Note: the PDK is modified. The flow below ran on IHP SG13G2 with a modified .lib file, in which the cells' delays, pin capacitances and power were randomly rescaled. The results are therefore not those of the original IHP SG13G2. The other PDK files (.lef, .gds, wire RC) are unchanged.

**config.mk**
```make
export PLATFORM = ihp-sg13g2
export DESIGN_NAME = uart_transmitter
export DESIGN_NICKNAME = d
export VERILOG_FILES = /design/src/rtl/uart_transmitter.sv
export SDC_FILE = /design/constraint.sdc
export NUM_CORES = 1
export LEC_CHECK = 0
export BUFFER_PORTS_ARGS = -buffer_cell sg13g2_buf_2
export CAP_MARGIN = 20
export CORE_ASPECT_RATIO = 0.9
export CORE_UTILIZATION = 60
export CTS_BUF_LIST = sg13g2_buf_16
export CTS_CLUSTER_DIAMETER = 80
export DETAILED_ROUTE_END_ITERATION = 6
export GPL_ROUTABILITY_DRIVEN = 1
export HOLD_SLACK_MARGIN = 0.03
export LIB_FILES = /design/modified/sg13g2_stdcell_typ_1p20V_25C.lib
export PLACE_DENSITY = 0.83
export SLEW_MARGIN = 20
export SYNTH_ARGS = -nofsm -noshare
export SYNTH_HDL_FRONTEND = slang
export SYNTH_SLANG_ARGS = --single-unit
export TNS_END_PERCENT = 5
```
**constraint.sdc**
```tcl
create_clock -name Clock -period 1.7 [get_ports Clock]
set_input_delay 0.17 -clock Clock [delete_from_list [all_inputs] [get_ports Clock]]
set_output_delay 0.17 -clock Clock [all_outputs]
set_load 0.01 [all_outputs]
```
**src/rtl/uart_transmitter.sv**
```systemverilog
// UART transmit engine: configurable data width, parity and stop bits, fed by a small input FIFO.
// Define UATX_BREAK_EN to add the SendBreak input (hold the line low while idle).
module uart_transmitter #(
  parameter int ClockFreq  = 50_000_000,
  parameter int BaudRate   = 115_200,
  parameter int DataBits   = 8,
  parameter int ParityMode = 0,
  parameter int StopBits   = 1,
  parameter int FifoDepth  = 4
) (
  input  logic                         Clock,
  input  logic                         Reset,
  input  logic [DataBits-1:0]          DataIn,
  input  logic                         DataInValid,
`ifdef UATX_BREAK_EN
  input  logic                         SendBreak,
`endif
  output logic                         DataInReady,
  output logic                         SOut,
  output logic                         Busy,
  output logic [$clog2(FifoDepth):0]   FifoCount
);
  localparam int SymbolEdgeTime = ClockFreq / BaudRate;
  localparam int SymW = (SymbolEdgeTime > 1) ? $clog2(SymbolEdgeTime) : 1;
  localparam int PtrW = $clog2(FifoDepth);
  localparam int BitW = $clog2(DataBits);

  typedef enum logic [2:0] {S_IDLE, S_START, S_DATA, S_PARITY, S_STOP} state_t;

  logic [DataBits-1:0] r_mem [FifoDepth];
  logic [PtrW-1:0]     r_wptr, r_rptr;
  logic [PtrW:0]       r_count;

  state_t              r_state;
  logic [SymW-1:0]     r_sym;
  logic [BitW-1:0]     r_bit;
  logic                r_stop;
  logic [DataBits-1:0] r_shift;
  logic                r_par;
  logic                r_sout;

  logic                w_push, w_pop, w_hold, w_sym_last, w_stop_last, w_par;
  logic [DataBits-1:0] w_head;

  assign DataInReady = (r_count != (PtrW+1)'(FifoDepth));
  assign w_push      = DataInValid && DataInReady;
  assign w_head      = r_mem[r_rptr];
  assign w_par       = (^w_head) ^ (ParityMode == 2);
  assign w_sym_last  = (r_sym == SymW'(SymbolEdgeTime - 1));
  assign w_stop_last = w_sym_last && (r_stop == 1'(StopBits - 1));

`ifdef UATX_BREAK_EN
  // r_guard keeps the line high for one full symbol after a break ends.
  logic r_guard;
  assign w_hold = SendBreak || r_guard;
`else
  assign w_hold = 1'b0;
`endif

  assign w_pop = (r_count != '0) && !w_hold &&
                 ((r_state == S_IDLE) || ((r_state == S_STOP) && w_stop_last));

  assign SOut      = r_sout;
  assign Busy      = (r_state != S_IDLE) || (r_count != '0);
  assign FifoCount = r_count;

  always_ff @(posedge Clock) begin
    if (Reset) begin
      r_wptr  <= '0;
      r_rptr  <= '0;
      r_count <= '0;
    end else begin
      if (w_push) begin
        r_mem[r_wptr] <= DataIn;
        r_wptr        <= r_wptr + 1'b1;
      end
      if (w_pop) r_rptr <= r_rptr + 1'b1;
      case ({w_push, w_pop})
        2'b10:   r_count <= r_count + 1'b1;
        2'b01:   r_count <= r_count - 1'b1;
        default: ;
      endcase
    end
  end

  always_ff @(posedge Clock) begin
    if (Reset) begin
      r_state <= S_IDLE;
      r_sym   <= '0;
      r_bit   <= '0;
      r_stop  <= 1'b0;
      r_shift <= '0;
      r_par   <= 1'b0;
      r_sout  <= 1'b1;
`ifdef UATX_BREAK_EN
      r_guard <= 1'b0;
`endif
    end else begin
      // Every state change lands on a symbol boundary, so this also clears on entry.
      r_sym <= w_sym_last ? '0 : r_sym + 1'b1;
      case (r_state)
        S_IDLE: begin
          r_sym  <= '0;
          r_sout <= 1'b1;
`ifdef UATX_BREAK_EN
          if (SendBreak) begin
            r_sout  <= 1'b0;
            r_guard <= 1'b1;
          end else if (r_guard) begin
            r_sym <= r_sym + 1'b1;
            if (w_sym_last) begin
              r_guard <= 1'b0;
              r_sym   <= '0;
            end
          end
`endif
          if (w_pop) begin
            r_state <= S_START;
            r_shift <= w_head;
            r_par   <= w_par;
            r_bit   <= '0;
            r_sout  <= 1'b0;
          end
        end
        S_START: if (w_sym_last) begin
          r_state <= S_DATA;
          r_sout  <= r_shift[0];
        end
        S_DATA: if (w_sym_last) begin
          r_shift <= r_shift >> 1;
          r_bit   <= r_bit + 1'b1;
          if (r_bit == BitW'(DataBits - 1)) begin
            if (ParityMode != 0) begin
              r_state <= S_PARITY;
              r_sout  <= r_par;
            end else begin
              r_state <= S_STOP;
              r_sout  <= 1'b1;
              r_stop  <= 1'b0;
            end
          end else begin
            r_sout <= r_shift[1];
          end
        end
        S_PARITY: if (w_sym_last) begin
          r_state <= S_STOP;
          r_sout  <= 1'b1;
          r_stop  <= 1'b0;
        end
        S_STOP: if (w_sym_last) begin
          if (w_stop_last) begin
            if (w_pop) begin
              r_state <= S_START;
              r_shift <= w_head;
              r_par   <= w_par;
              r_bit   <= '0;
              r_sout  <= 1'b0;
            end else begin
              r_state <= S_IDLE;
              r_sout  <= 1'b1;
            end
          end else begin
            r_stop <= r_stop + 1'b1;
          end
        end
        default: begin
          r_state <= S_IDLE;
          r_sout  <= 1'b1;
        end
      endcase
    end
  end
endmodule
```
**ihp-sg13g2_excerpts/config.mk**
```make
# Excerpt of ihp-sg13g2/config.mk
# A value set with ?= is a default, which the design's own settings replace.
export DONT_USE_CELLS += \
sg13g2_lgcp_1 \
sg13g2_sighold \
sg13g2_slgcp_1 \
sg13g2_dfrbp_2
export MIN_ROUTING_LAYER    ?= Metal2
export MAX_ROUTING_LAYER    ?= Metal5
```
**ihp-sg13g2_excerpts/tech.lef**
```lef
# Excerpt of ihp-sg13g2/lef/sg13g2_tech.lef
LAYER Metal1
  TYPE ROUTING ;
  DIRECTION HORIZONTAL ;
  PITCH 0.42 ;
  WIDTH 0.16 ;
END Metal1
LAYER Metal2
  TYPE ROUTING ;
  DIRECTION VERTICAL ;
  PITCH 0.48 ;
  WIDTH 0.20 ;
END Metal2
LAYER Metal3
  TYPE ROUTING ;
  DIRECTION HORIZONTAL ;
  PITCH 0.42 ;
  WIDTH 0.20 ;
END Metal3
LAYER Metal4
  TYPE ROUTING ;
  DIRECTION VERTICAL ;
  PITCH 0.48 ;
  WIDTH 0.20 ;
END Metal4
LAYER Metal5
  TYPE ROUTING ;
  DIRECTION HORIZONTAL ;
  PITCH 0.42 ;
  WIDTH 0.20 ;
END Metal5
# Excerpt of ihp-sg13g2/lef/sg13g2_stdcell.lef
SITE CoreSite
  CLASS CORE ;
  SIZE 0.48 BY 3.78 ;
END CoreSite
```
**ihp-sg13g2_excerpts/setRC.tcl**
```tcl
# Excerpt of ihp-sg13g2/setRC.tcl
# kohm/um and pF/um, for estimates until the routed wires are extracted.
set_layer_rc -layer Metal2 -resistance 2.53519E-03 -capacitance 1.69121E-04
set_layer_rc -layer Metal3 -resistance 1.54329E-03 -capacitance 1.82832E-04
set_layer_rc -layer Metal4 -resistance 6.31424E-04 -capacitance 1.66454E-04
set_layer_rc -layer Metal5 -resistance 6.84051E-04 -capacitance 8.57431E-05
set_wire_rc -signal -resistance 2.07259E-03 -capacitance 1.73072E-04
set_wire_rc -clock -resistance 2.48603E-03 -capacitance 1.44812E-04
```
**ihp-sg13g2_excerpts/modified/cells.lib**
```liberty
/* Modified .lib (not the original IHP SG13G2 values) */
/* An excerpt, not the whole library; the values are the modified ones that the flow read. It holds,
   for a selection of cell families, the type with the most instances after synthesis (run 1). Some
   cells of the worst setup path after synthesis (run 1) are included. Delay tables are given for
   some arcs of that path, cut to the rows and columns near its slews and loads. The other tables
   are samples, cut to their first index points. Other cells, attributes and tables are omitted. */
/* /design/modified/sg13g2_stdcell_typ_1p20V_25C.lib (modified) */
library (sg13g2_stdcell_typ_1p20V_25C) {
  delay_model : table_lookup;
  capacitive_load_unit (1,pf);
  leakage_power_unit : "1pW";
  time_unit : "1ns";
  voltage_unit : "1V";
  nom_voltage : 1.2;
  power_lut_template (POWER_7x7ds1) {
    variable_1 : input_transition_time;
    variable_2 : total_output_net_capacitance;
  }
  lu_table_template (TIMING_DELAY_7x7ds1) {
    variable_1 : input_net_transition;
    variable_2 : total_output_net_capacitance;
  }
  power_lut_template (passive_POWER_7x1ds1) {
    variable_1 : input_transition_time;
  }
  cell (sg13g2_a21oi_1) {
    area : 9.072;
    cell_leakage_power : 117.911;
    pin (Y) {
      direction : "output";
      function : "!((A1*A2)+B1)";
      timing () {
        related_pin : "A1";
        timing_sense : negative_unate;
        timing_type : combinational;
        cell_fall (TIMING_DELAY_7x7ds1) {
          index_1 ("0.0186, 0.0966");
          index_2 ("0.001, 0.0234");
          values ( \
            "0.0501487, 0.170532", \
            "0.0871634, 0.223884" \
          );
        }
      }
      internal_power () {
        related_pin : "B1";
        rise_power (POWER_7x7ds1) {
          index_1 ("0.0186, 0.0966, 0.174");
          index_2 ("0.001, 0.0234");
          values ( \
            "0.00169768, 0.0020364", \
            "0.00165268, 0.00184801", \
            "0.00176926, 0.00179006" \
          );
        }
      }
    }
    pin (A1) {
      direction : "input";
      capacitance : 0.00331531;
    }
    pin (A2) {
      direction : "input";
      capacitance : 0.00335444;
    }
    pin (B1) {
      direction : "input";
      capacitance : 0.00316612;
    }
  }
  cell (sg13g2_and2_1) {
    area : 9.072;
    cell_leakage_power : 268.34;
    pin (X) {
      direction : "output";
      function : "(A*B)";
      timing () {
        related_pin : "A";
        timing_sense : positive_unate;
        timing_type : combinational;
        cell_rise (TIMING_DELAY_7x7ds1) {
          index_1 ("0.0186, 0.0966");
          index_2 ("0.001, 0.0234");
          values ( \
            "0.0643086, 0.13103", \
            "0.0955326, 0.163198" \
          );
        }
      }
    }
    pin (A) {
      direction : "input";
      capacitance : 0.0019832;
    }
    pin (B) {
      direction : "input";
      capacitance : 0.00197817;
    }
  }
  cell (sg13g2_buf_1) {
    area : 7.2576;
    cell_leakage_power : 163.269;
    pin (X) {
      direction : "output";
      function : "A";
    }
    pin (A) {
      direction : "input";
      capacitance : 0.00239919;
    }
  }
  cell (sg13g2_buf_2) {
    area : 9.072;
    pin (X) {
      direction : "output";
      function : "A";
      timing () {
        related_pin : "A";
        timing_sense : positive_unate;
        timing_type : combinational;
        cell_rise (TIMING_DELAY_7x7ds1) {
          index_1 ("0.0186, 0.0966, 0.174");
          index_2 ("0.001, 0.0468");
          values ( \
            "0.0616751, 0.138822", \
            "0.102859, 0.181195", \
            "0.129506, 0.209472" \
          );
        }
      }
    }
    pin (A) {
      direction : "input";
      capacitance : 0.00277642;
    }
  }
  cell (sg13g2_dfrbpq_1) {
    area : 48.9888;
    cell_leakage_power : 959.77;
    pin (Q) {
      direction : "output";
      function : "IQ";
      timing () {
        related_pin : "CLK";
        timing_sense : non_unate;
        timing_type : rising_edge;
        cell_rise (TIMING_DELAY_7x7ds1) {
          index_1 ("0.0186, 0.0966");
          index_2 ("0.001, 0.0234");
          values ( \
            "0.110982, 0.157305", \
            "0.137657, 0.184388" \
          );
        }
      }
    }
    pin (CLK) {
      direction : "input";
      capacitance : 0.00274198;
      internal_power () {
        rise_power (passive_POWER_7x1ds1) {
          index_1 ("0.0186, 0.0966");
          values ( \
            "0.012041, 0.0116199" \
          );
        }
      }
    }
    pin (D) {
      direction : "input";
      capacitance : 0.00140542;
    }
    pin (RESET_B) {
      direction : "input";
      capacitance : 0.00503579;
    }
    ff (IQ,IQN) {
      clear : "RESET_B'";
      clocked_on : "CLK";
      next_state : "D";
    }
  }
  cell (sg13g2_inv_1) {
    area : 5.4432;
    cell_leakage_power : 69.3035;
    pin (Y) {
      direction : "output";
      function : "!(A)";
      timing () {
        related_pin : "A";
        timing_sense : negative_unate;
        timing_type : combinational;
        cell_rise (TIMING_DELAY_7x7ds1) {
          index_1 ("0.0186, 0.0966");
          index_2 ("0.001, 0.0234");
          values ( \
            "0.0281736, 0.116309", \
            "0.0545718, 0.174509" \
          );
        }
      }
    }
    pin (A) {
      direction : "input";
      capacitance : 0.00260938;
    }
  }
  cell (sg13g2_mux2_1) {
    area : 18.144;
    cell_leakage_power : 421.24;
    pin (X) {
      direction : "output";
      function : "(!S*A0)+(S*A1)";
      timing () {
        related_pin : "A0";
        timing_sense : positive_unate;
        timing_type : combinational;
        cell_rise (TIMING_DELAY_7x7ds1) {
          index_1 ("0.0186, 0.0966, 0.174");
          index_2 ("0.001, 0.0234, 0.039");
          values ( \
            "0.0676534, 0.128128, 0.16614", \
            "0.0980647, 0.158824, 0.196918", \
            "0.118759, 0.180283, 0.2185" \
          );
        }
      }
      internal_power () {
        related_pin : "S";
        rise_power (POWER_7x7ds1) {
          index_1 ("0.0186, 0.0966");
          index_2 ("0.001, 0.0234");
          values ( \
            "0.00644451, 0.00671473", \
            "0.00637966, 0.00663618" \
          );
        }
      }
    }
    pin (A0) {
      direction : "input";
      capacitance : 0.0020298;
    }
    pin (A1) {
      direction : "input";
      capacitance : 0.00210577;
    }
    pin (S) {
      direction : "input";
      capacitance : 0.00368673;
    }
  }
  cell (sg13g2_nand2b_1) {
    area : 9.072;
    cell_leakage_power : 129.904;
    pin (Y) {
      direction : "output";
      function : "!(!A_N*B)";
    }
    pin (A_N) {
      direction : "input";
      capacitance : 0.00248882;
    }
    pin (B) {
      direction : "input";
      capacitance : 0.00335816;
    }
  }
  cell (sg13g2_nand4_1) {
    area : 10.8864;
    pin (Y) {
      direction : "output";
      function : "!(A*B*C*D)";
      timing () {
        related_pin : "C";
        timing_sense : negative_unate;
        timing_type : combinational;
        cell_fall (TIMING_DELAY_7x7ds1) {
          index_1 ("0.0186, 0.0966");
          index_2 ("0.001, 0.0234, 0.039");
          values ( \
            "0.105322, 0.341962, 0.504896", \
            "0.139437, 0.381846, 0.545335" \
          );
        }
      }
    }
    pin (A) {
      direction : "input";
      capacitance : 0.00318684;
    }
    pin (B) {
      direction : "input";
      capacitance : 0.00334148;
    }
    pin (C) {
      direction : "input";
      capacitance : 0.00336227;
    }
    pin (D) {
      direction : "input";
      capacitance : 0.00332927;
    }
  }
  cell (sg13g2_nor2_1) {
    area : 7.2576;
    cell_leakage_power : 141.799;
    pin (Y) {
      direction : "output";
      function : "!(A+B)";
    }
    pin (A) {
      direction : "input";
      capacitance : 0.00304068;
    }
    pin (B) {
      direction : "input";
      capacitance : 0.00291906;
    }
  }
  cell (sg13g2_nor2b_2) {
    area : 12.7008;
    pin (Y) {
      direction : "output";
      function : "!(A+!B_N)";
      timing () {
        related_pin : "B_N";
        timing_sense : positive_unate;
        timing_type : combinational;
        cell_rise (TIMING_DELAY_7x7ds1) {
          index_1 ("0.0186, 0.0966");
          index_2 ("0.001, 0.0468");
          values ( \
            "0.0942688, 0.256778", \
            "0.139901, 0.302552" \
          );
        }
      }
    }
    pin (A) {
      direction : "input";
      capacitance : 0.00567165;
    }
    pin (B_N) {
      direction : "input";
      capacitance : 0.00268047;
    }
  }
  cell (sg13g2_o21ai_1) {
    area : 9.072;
    cell_leakage_power : 134.238;
    pin (Y) {
      direction : "output";
      function : "!((A1+A2)*B1)";
      timing () {
        related_pin : "A1";
        timing_sense : negative_unate;
        timing_type : combinational;
        cell_rise (TIMING_DELAY_7x7ds1) {
          index_1 ("0.0186, 0.0966, 0.174, 0.3294, 0.6408");
          index_2 ("0.001, 0.0234, 0.039");
          values ( \
            "0.0688467, 0.230336, 0.340914", \
            "0.0982087, 0.263713, 0.374582", \
            "0.117301, 0.292278, 0.403553", \
            "0.144385, 0.344557, 0.460504", \
            "0.182374, 0.431604, 0.562098" \
          );
        }
      }
    }
    pin (A1) {
      direction : "input";
      capacitance : 0.00273096;
    }
    pin (A2) {
      direction : "input";
      capacitance : 0.00270589;
    }
    pin (B1) {
      direction : "input";
      capacitance : 0.0025998;
    }
  }
  cell (sg13g2_or2_1) {
    area : 9.072;
    cell_leakage_power : 127.533;
    pin (X) {
      direction : "output";
      function : "(A+B)";
      timing () {
        related_pin : "A";
        timing_sense : positive_unate;
        timing_type : combinational;
        cell_rise (TIMING_DELAY_7x7ds1) {
          index_1 ("0.0186, 0.0966, 0.174");
          index_2 ("0.001, 0.0234, 0.039");
          values ( \
            "0.0535484, 0.116224, 0.157485", \
            "0.0888539, 0.152027, 0.193338", \
            "0.111622, 0.175621, 0.216894" \
          );
        }
      }
    }
    pin (A) {
      direction : "input";
      capacitance : 0.0021725;
    }
    pin (B) {
      direction : "input";
      capacitance : 0.00202147;
    }
  }
  cell (sg13g2_tiehi) {
    area : 7.2576;
    cell_leakage_power : 102.196;
    pin (L_HI) {
      direction : "output";
      function : "1";
    }
  }
  cell (sg13g2_xnor2_1) {
    area : 14.5152;
    cell_leakage_power : 243.459;
    pin (Y) {
      direction : "output";
      function : "!(A^B)";
      timing () {
        related_pin : "A";
        timing_sense : non_unate;
        timing_type : combinational;
        cell_rise (TIMING_DELAY_7x7ds1) {
          index_1 ("0.0186, 0.0966, 0.174");
          index_2 ("0.001, 0.0234, 0.039");
          values ( \
            "0.0712589, 0.244204, 0.362015", \
            "0.107339, 0.286344, 0.404631", \
            "0.129752, 0.322741, 0.44205" \
          );
        }
      }
    }
    pin (A) {
      direction : "input";
      capacitance : 0.00460987;
    }
    pin (B) {
      direction : "input";
      capacitance : 0.00417241;
    }
  }
}
```
# results with the modified .lib
# The excerpt's cells in the synthesized netlist (run 1)

Instances and area:

| cell                          | number | area (um^2) |
|---|---|---|
| dfrbpq_1                      | 66     | 3233.3 |
| mux2_1                        | 40     | 725.8 |
| nor2_1                        | 25     | 181.4 |
| a21oi_1                       | 23     | 208.7 |
| nand2b_1                      | 17     | 154.2 |
| xnor2_1                       | 8      | 116.1 |
| buf_1                         | 7      | 50.8 |
| inv_1                         | 7      | 38.1 |
| o21ai_1                       | 6      | 54.4 |
| and2_1                        | 5      | 45.4 |
| or2_1                         | 5      | 45.4 |
| nand4_1                       | 3      | 32.7 |
| nor2b_2                       | 2      | 25.4 |
| buf_2                         | 2      | 18.1 |
| tiehi                         | 1      | 7.3 |
| types not in the excerpt (18) | 63     | 916.2 |
| total                         | 280    | 5853.2 |

# Cell delays on the worst setup path before layout (run 1)

OpenSTA, ideal clock, no wires.

Kind: register to register
Clock arrival at the launching flip-flop: 0.0000 ns

Arcs:

| cell     | timing arc | transitions  | slew at the input (ns) | fanout | load capacitance (pF) | cell delay (ns) |
|---|---|---|---|---|---|---|
| dfrbpq_1 | CLK to Q   | rise to rise | 0.0000                 | 3      | 0.0106                | 0.1244 |
| nor2b_2  | B_N to Y   | rise to rise | 0.0383                 | 2      | 0.0055                | 0.1216 |
| nand4_1  | C to Y     | rise to fall | 0.0538                 | 4      | 0.0137                | 0.2567 |
| o21ai_1  | A1 to Y    | fall to rise | 0.2458                 | 1      | 0.0028                | 0.1450 |
| buf_2    | A to X     | rise to rise | 0.0918                 | 7      | 0.0238                | 0.1393 |
| a21oi_2  | A2 to Y    | rise to fall | 0.0674                 | 9      | 0.0227                | 0.1359 |
| buf_4    | A to X     | fall to fall | 0.1174                 | 10     | 0.0308                | 0.1404 |
| o21ai_1  | A1 to Y    | fall to rise | 0.0452                 | 1      | 0.0033                | 0.0955 |
| a21oi_1  | A1 to Y    | rise to fall | 0.0742                 | 1      | 0.0014                | 0.0790 |

Data arrival time: 1.2379 ns
Data required time: 1.6063 ns
Path slack: 0.3685 ns

# results with the modified .lib
==> results of run 1 <==
[where the power goes]
| part | total, mW | internal (mW) | switching [mW] |
|---|---|---|---|
| Combinational | 0.815 | 0.418 | 0.397 |
| Clock | 2.24 | 1.67 | 0.570 |
| Sequential | 2.96 | 2.79 | 0.165 |
| Total | 6.01 | 4.88 | 1.13 |
[routing by layer]
metal,vias up,share of wire (%),global-route usage [%]
Metal1,1194,-,-
Metal2,1001,57,19.9
Metal3,45,41,10.6
Metal4,0,2.3,0.190
Metal5,-,0,0
[registers in the layout, summed over array words and instances (netlist names), named ones only]
register	cells
FifoCount	3
SOut	1
r_bit	3
r_mem	32
r_rptr	2
r_shift	8
r_state	3
r_stop	1
r_sym	9
r_wptr	2
[worst max-delay path, delay by kind of cell (launching register included)]
family | cells | cell delay [ps]
simple gates | 4 | 720
buf+inv | 2 | 340
compound gates | 2 | 240
flops | 1 | 130
[cell type report]
type | instances | share of cell area, %
clock buffer | 17 | 10.5
clock inverter | 14 | 1.04
inverter | 7 | 0.520
multi-input combinational | 195 | 33.8
sequential | 66 | 44.2
tie | 66 | 6.54
timing repair buffer | 30 | 3.37
[kinds of logic (layout without fill, tap and decap cells)]
family / Yosys count / in the layout / share of synthesized area (%)
buf+inv: 18 / 68 / 2.32
flops: 66 / 66 / 55.2
simple gates: 102 / 102 / 16.4
other cells: 1 / 66 / 0.124
mux: 48 / 48 / 17.6
compound gates: 33 / 33 / 5.33
xor+xnor: 12 / 12 / 2.98
[final timing paths]
kind | start | endpoint | slack (ps)
max | r_sym[8] | r_shift[1] | 180
min | DataIn[4] | r_mem[0][4] | 120
max reg2reg | r_sym[8] | r_shift[1] | 180
min reg2reg | r_mem[3][1] | r_mem[3][1] | 230
[placed cells by master (no fill, tap or decap), types with 5 or more instances in the layout]
cell / n
mux2_1: 40
and2_1: 5
nand2b_1: 17
buf_2: 16
tiehi: 66
nor2b_1: 5
xnor2_1: 8
buf_1: 14
o21ai_1: 6
a21oi_1: 23
buf_16: 17
nor2_1: 25
nand2_1: 15
inv_1: 21
dfrbpq_1: 66
mux4_1: 8
or2_1: 5
==> results_dict.tcl, run 1 <==
set metrics [dict create \
    run_status "finished with violations" \
    violations "fanout limit" \
    nets 394 \
    n_antenna_cell 0 \
    drc 0 \
    die_width_um 139 \
    crit_top_cell "buf_1" \
    required_ps 1850 \
    wire_per_inst_um 22.9 \
    drv_fanout 1 \
    port_buffers 16 \
    synthFlopType "dfrbpq_1" \
    ctsHoldBuffers 0 \
    rr_worst_depth 8 \
    slowest_delay_ps 230 \
    pre_cts_ws_ps 211 \
    avgViaCountPerCell 5.67 \
    grt_pass1_vias 2347 \
    ys_seq_area_share_pct 55.2 \
    path_cells "nor2b_2 -> nand4_1 -> buf_1 -> nor3_2 -> a21oi_2 -> buf_1 -> nand2b_1 -> a21oi_1" \
    rsz0062_at_grt "false" \
    cts.clk_slew.worst_paths_ps 30 \
    hold_class "in2reg" \
    fin_total_pwr_mw 6.01 \
    die_h_um 129 \
    grt_overflow 0 \
    cts_made_buffers 17 \
    cts.sinks 66 \
    initial_core_util_pct 62.2 \
    synth.avg_cell_area_um2 20.9 \
    synth-seq-cells 66 \
    route.metal3.wl_um 3690 \
    yosys-top-cells-count "66 x dfrbpq_1, 40 x mux2_1, 25 x nor2_1" \
    crit_fanout 8 \
    grt_start_max_net_pins 17 \
    synth_top_area_share_pct 55.2 \
    placed_cells 364 \
    routed_wl_um 9050 \
    dp_hpwl_um 6160 \
    area_growth_syn_to_layout_pct 25.1 \
    setup_ws_ps 185 \
    worstMarginPinSlew_ps 318 \
    maxSlewHeadroom_pct 87.3 \
    syn_inst 280 \
    core_mm2 0.00941 \
    clock_latency_ps 250 \
    finalWeightedCongestion 0.452 \
    period_share_pct 89.1 \
    arrival_ps 1670 \
    yosys.area.top_type "dfrbpq_1" \
    fin_crit_ps 1520 \
    p_leak_nw 319 \
    fmax_mhz 660 \
    p_per_area_mw_per_mm2 821 \
    synth.distinct_cells 33 \
    final.setup_skew_ps 20.8 \
    grt_pass1_wl_um 14600 \
    num_rows 24 \
    critical_path_class "reg2reg" \
    hold_viol_final 0 \
    drt_iter0_drc 116 \
    post-cts-setup-buffer-count 0 \
    multiInputGateArea_mm2 0.00248 \
    dr_wl_metal4_um 205 \
    yosysMostFrequentCell "dfrbpq_1" \
    die_area_mm2 0.0179 \
    clockBufferDepth 2 \
    setup_viol 0 \
    htreeDepth 4 \
    fillers 337 \
    vias 2240 \
    worst_path_max_delay_cell "nand4_1" \
    boundaryPins 17 \
    whs_ps 116 \
    final_antenna_net_count 0 \
    ir_drop_mv 7.33 \
    finalSetupTns_ps 0 \
    final_util_pct 77.8 \
    critPathLaunchType "flop" \
    cts-root-buf "buf_16" \
    worstSetupEndpointType "flop" \
    finalNonFillerCells 395 \
    yosysWarnings 1 \
    first_pass_iters 4 \
    cap_violations 0 \
    regArea_mm2 0.00323 \
    dpl_cell_area_mm2 0.00647 \
    taps 0 \
    cts_tree "built" \
    netlist_area_mm2 0.00585 \
    drive_above_1_share_pct 10.4 \
    grtUsageTotal_pct 7.32 \
    final_max_slew_viol_count 0 \
    antenna_found_initial 0 \
    yosys-top-cells-area "dfrbpq_1 55%, mux2_1 12%, mux4_1 5.2%" \
    fin_area_mm2 0.00732 \
    wl_metal2_um 5160 \
    cts_resized 0 \
    whs_path_depth 2 \
]
No activity file was read; power rests on OpenSTA's default activity.
==> inputs of run 2 (changes only) <==
--- a/config.mk
+++ b/config.mk
@@ -8,12 +8,13 @@
 export BUFFER_PORTS_ARGS = -buffer_cell sg13g2_buf_2
 export CAP_MARGIN = 20
 export CORE_ASPECT_RATIO = 0.9
+export CORE_MARGIN = 24
 export CORE_UTILIZATION = 60
 export CTS_BUF_LIST = sg13g2_buf_16
 export CTS_CLUSTER_DIAMETER = 80
 export DETAILED_ROUTE_END_ITERATION = 6
 export GPL_ROUTABILITY_DRIVEN = 1
-export HOLD_SLACK_MARGIN = 0.03
+export HOLD_SLACK_MARGIN = 0.15
 export LIB_FILES = /design/modified/sg13g2_stdcell_typ_1p20V_25C.lib
 export PLACE_DENSITY = 0.83
 export SLEW_MARGIN = 20
==> constraint.sdc (replaced) <==
create_clock -name Clock -period 1.67 [get_ports Clock]
set_input_delay 0.167 -clock Clock [delete_from_list [all_inputs] [get_ports Clock]]
set_output_delay 0.167 -clock Clock [all_outputs]
set_load 0.01 [all_outputs]
# results with the modified .lib
==> results_dict.tcl, run 2 (synthesis results as in run 1) <==
set metrics [dict create \
    run_status "finished with violations" \
    violations "fanout limit" \
    dpl_cell_area_mm2 0.00647 \
    route.metal3.wl_um 3990 \
    maxSlewHeadroom_pct 89.1 \
    grt_pass1_wl_um 15900 \
    nets 404 \
    cts_tree "built" \
    clockBufferDepth 2 \
    worst_path_max_delay_cell "nand2b_1" \
    cts-root-buf "buf_16" \
    fmax_mhz 655 \
    crit_path_end "r_shift[2]" \
    slowest_delay_ps 210 \
    n_antenna_cell 0 \
    path_cells "nand2b_1 -> or4_1 -> o21ai_1 -> a21oi_2 -> buf_2 -> nand2b_1 -> a21oi_1" \
    routed_wl_um 9790 \
    largest_reg_flops 32 \
    wire_per_inst_um 24.2 \
    whs_ps 214 \
    p_per_area_mw_per_mm2 826 \
    largest_register "r_mem" \
    finalNonFillerCells 405 \
    fillers 333 \
    required_ps 1810 \
    finalSetupTns_ps 0 \
    final.setup_skew_ps 6.16 \
    port_buffers 16 \
    core_mm2 0.00941 \
    die_width_um 152 \
    final_util_pct 79.5 \
    worstSetupEndpointType "flop" \
    finalWeightedCongestion 0.471 \
    crit_fanout 8 \
    final_max_slew_viol_count 0 \
    antenna_found_initial 0 \
    worstMarginPinSlew_ps 274 \
    p_leak_nw 309 \
    r2r_setup_slack_ps 140 \
    grt_pass1_vias 2487 \
    avgViaCountPerCell 5.76 \
    die_h_um 142 \
    drv_fanout 1 \
    ir_drop_mv 6.99 \
    crit_path_start "r_sym[0]" \
    cap_violations 0 \
    r2r_start "r_sym[0]" \
    arrival_ps 1670 \
    htreeDepth 4 \
    critPathLaunchType "flop" \
    final_antenna_net_count 0 \
    die_area_mm2 0.0216 \
    cts_made_buffers 17 \
    initial_core_util_pct 62.2 \
    multiInputGateArea_mm2 0.00248 \
    grt_overflow 0 \
    fin_total_pwr_mw 6.18 \
    clock_latency_ps 240 \
    grt_start_max_net_pins 17 \
    wl_metal2_um 5460 \
    boundaryPins 17 \
    area_growth_syn_to_layout_pct 27.7 \
    crit_top_cell "nand2b_1" \
    critical_path_class "reg2reg" \
    min_from "DataInValid" \
    grtUsageTotal_pct 6.71 \
    dp_hpwl_um 6310 \
    dr_wl_metal4_um 335 \
    reg_top3 "r_mem: 32 flops, r_sym: 9 flops, r_shift: 8 flops" \
    fin_area_mm2 0.00748 \
    drive_above_1_share_pct 10.4 \
    setup_ws_ps 142 \
    layout_common_cells "66 x dfrbpq_1, 66 x tiehi, 40 x mux2_1" \
    fin_crit_ps 1530 \
    pre_cts_ws_ps 160 \
    vias 2331 \
    period_share_pct 91.5 \
    rr_endpoint "r_shift[2]" \
    taps 0 \
    first_pass_iters 4 \
    hold_class "in2reg" \
    rr_worst_depth 7 \
    num_rows 24 \
    placed_cells 364 \
    drc 0 \
    regArea_mm2 0.00323 \
    hold_viol_final 0 \
    drt_iter0_drc 234 \
    setup_viol 0 \
    cts.clk_slew.worst_paths_ps 30 \
    cts.sinks 66 \
]
[run 2: cell type report]
cell class	instances	share of cell area, %
Tie cell	66	6.41
Inverter	7	0.510
Timing Repair Buffer	40	5.39
Clock inverter	14	1.02
Multi-Input combinational cell	195	33.1
Sequential cell	66	43.2
Clock buffer	17	10.3
[run 2: worst max-delay path: cells and delay by family, from the launching register on]
kind	cells	cell delay [ps]
flip-flops	1	160
buffers and inverters	1	180
AND/OR/NAND/NOR	3	560
AO/OA/AOI/OAI	3	530
[run 2: worst min-delay path by stage]
stage | endpoint | slack, ps | cells past startpoint
after floorplan | r_sym[0] | 220 | 1
after global placement | r_mem[2][5] | 230 | 1
after detailed placement | r_mem[2][6] | 230 | 1
after CTS | r_wptr[1] | 190 | 3
after global routing | r_wptr[1] | 230 | 3
final | r_wptr[1] | 210 | 3
[run 2: where the power goes]
part | switching (mW) | internal [mW] | total (mW)
logic | 0.423 | 0.447 | 0.870
clock network | 0.591 | 1.70 | 2.29
registers | 0.174 | 2.84 | 3.02
[run 2: timing repair]
item | CTS | global route
setup buffers | 0 | 1
hold buffers | 9 | 0
gates resized for setup | 0 | 1
setup endpoints to repair | 0 | 4
endpoints found under the hold margin | 34 | 0
[run 2: layer usage]
metal   track usage (%)  share of wire, %
Metal2             18.6                56
Metal3             9.31                41
Metal4            0.259               3.4
Metal5                0                 0
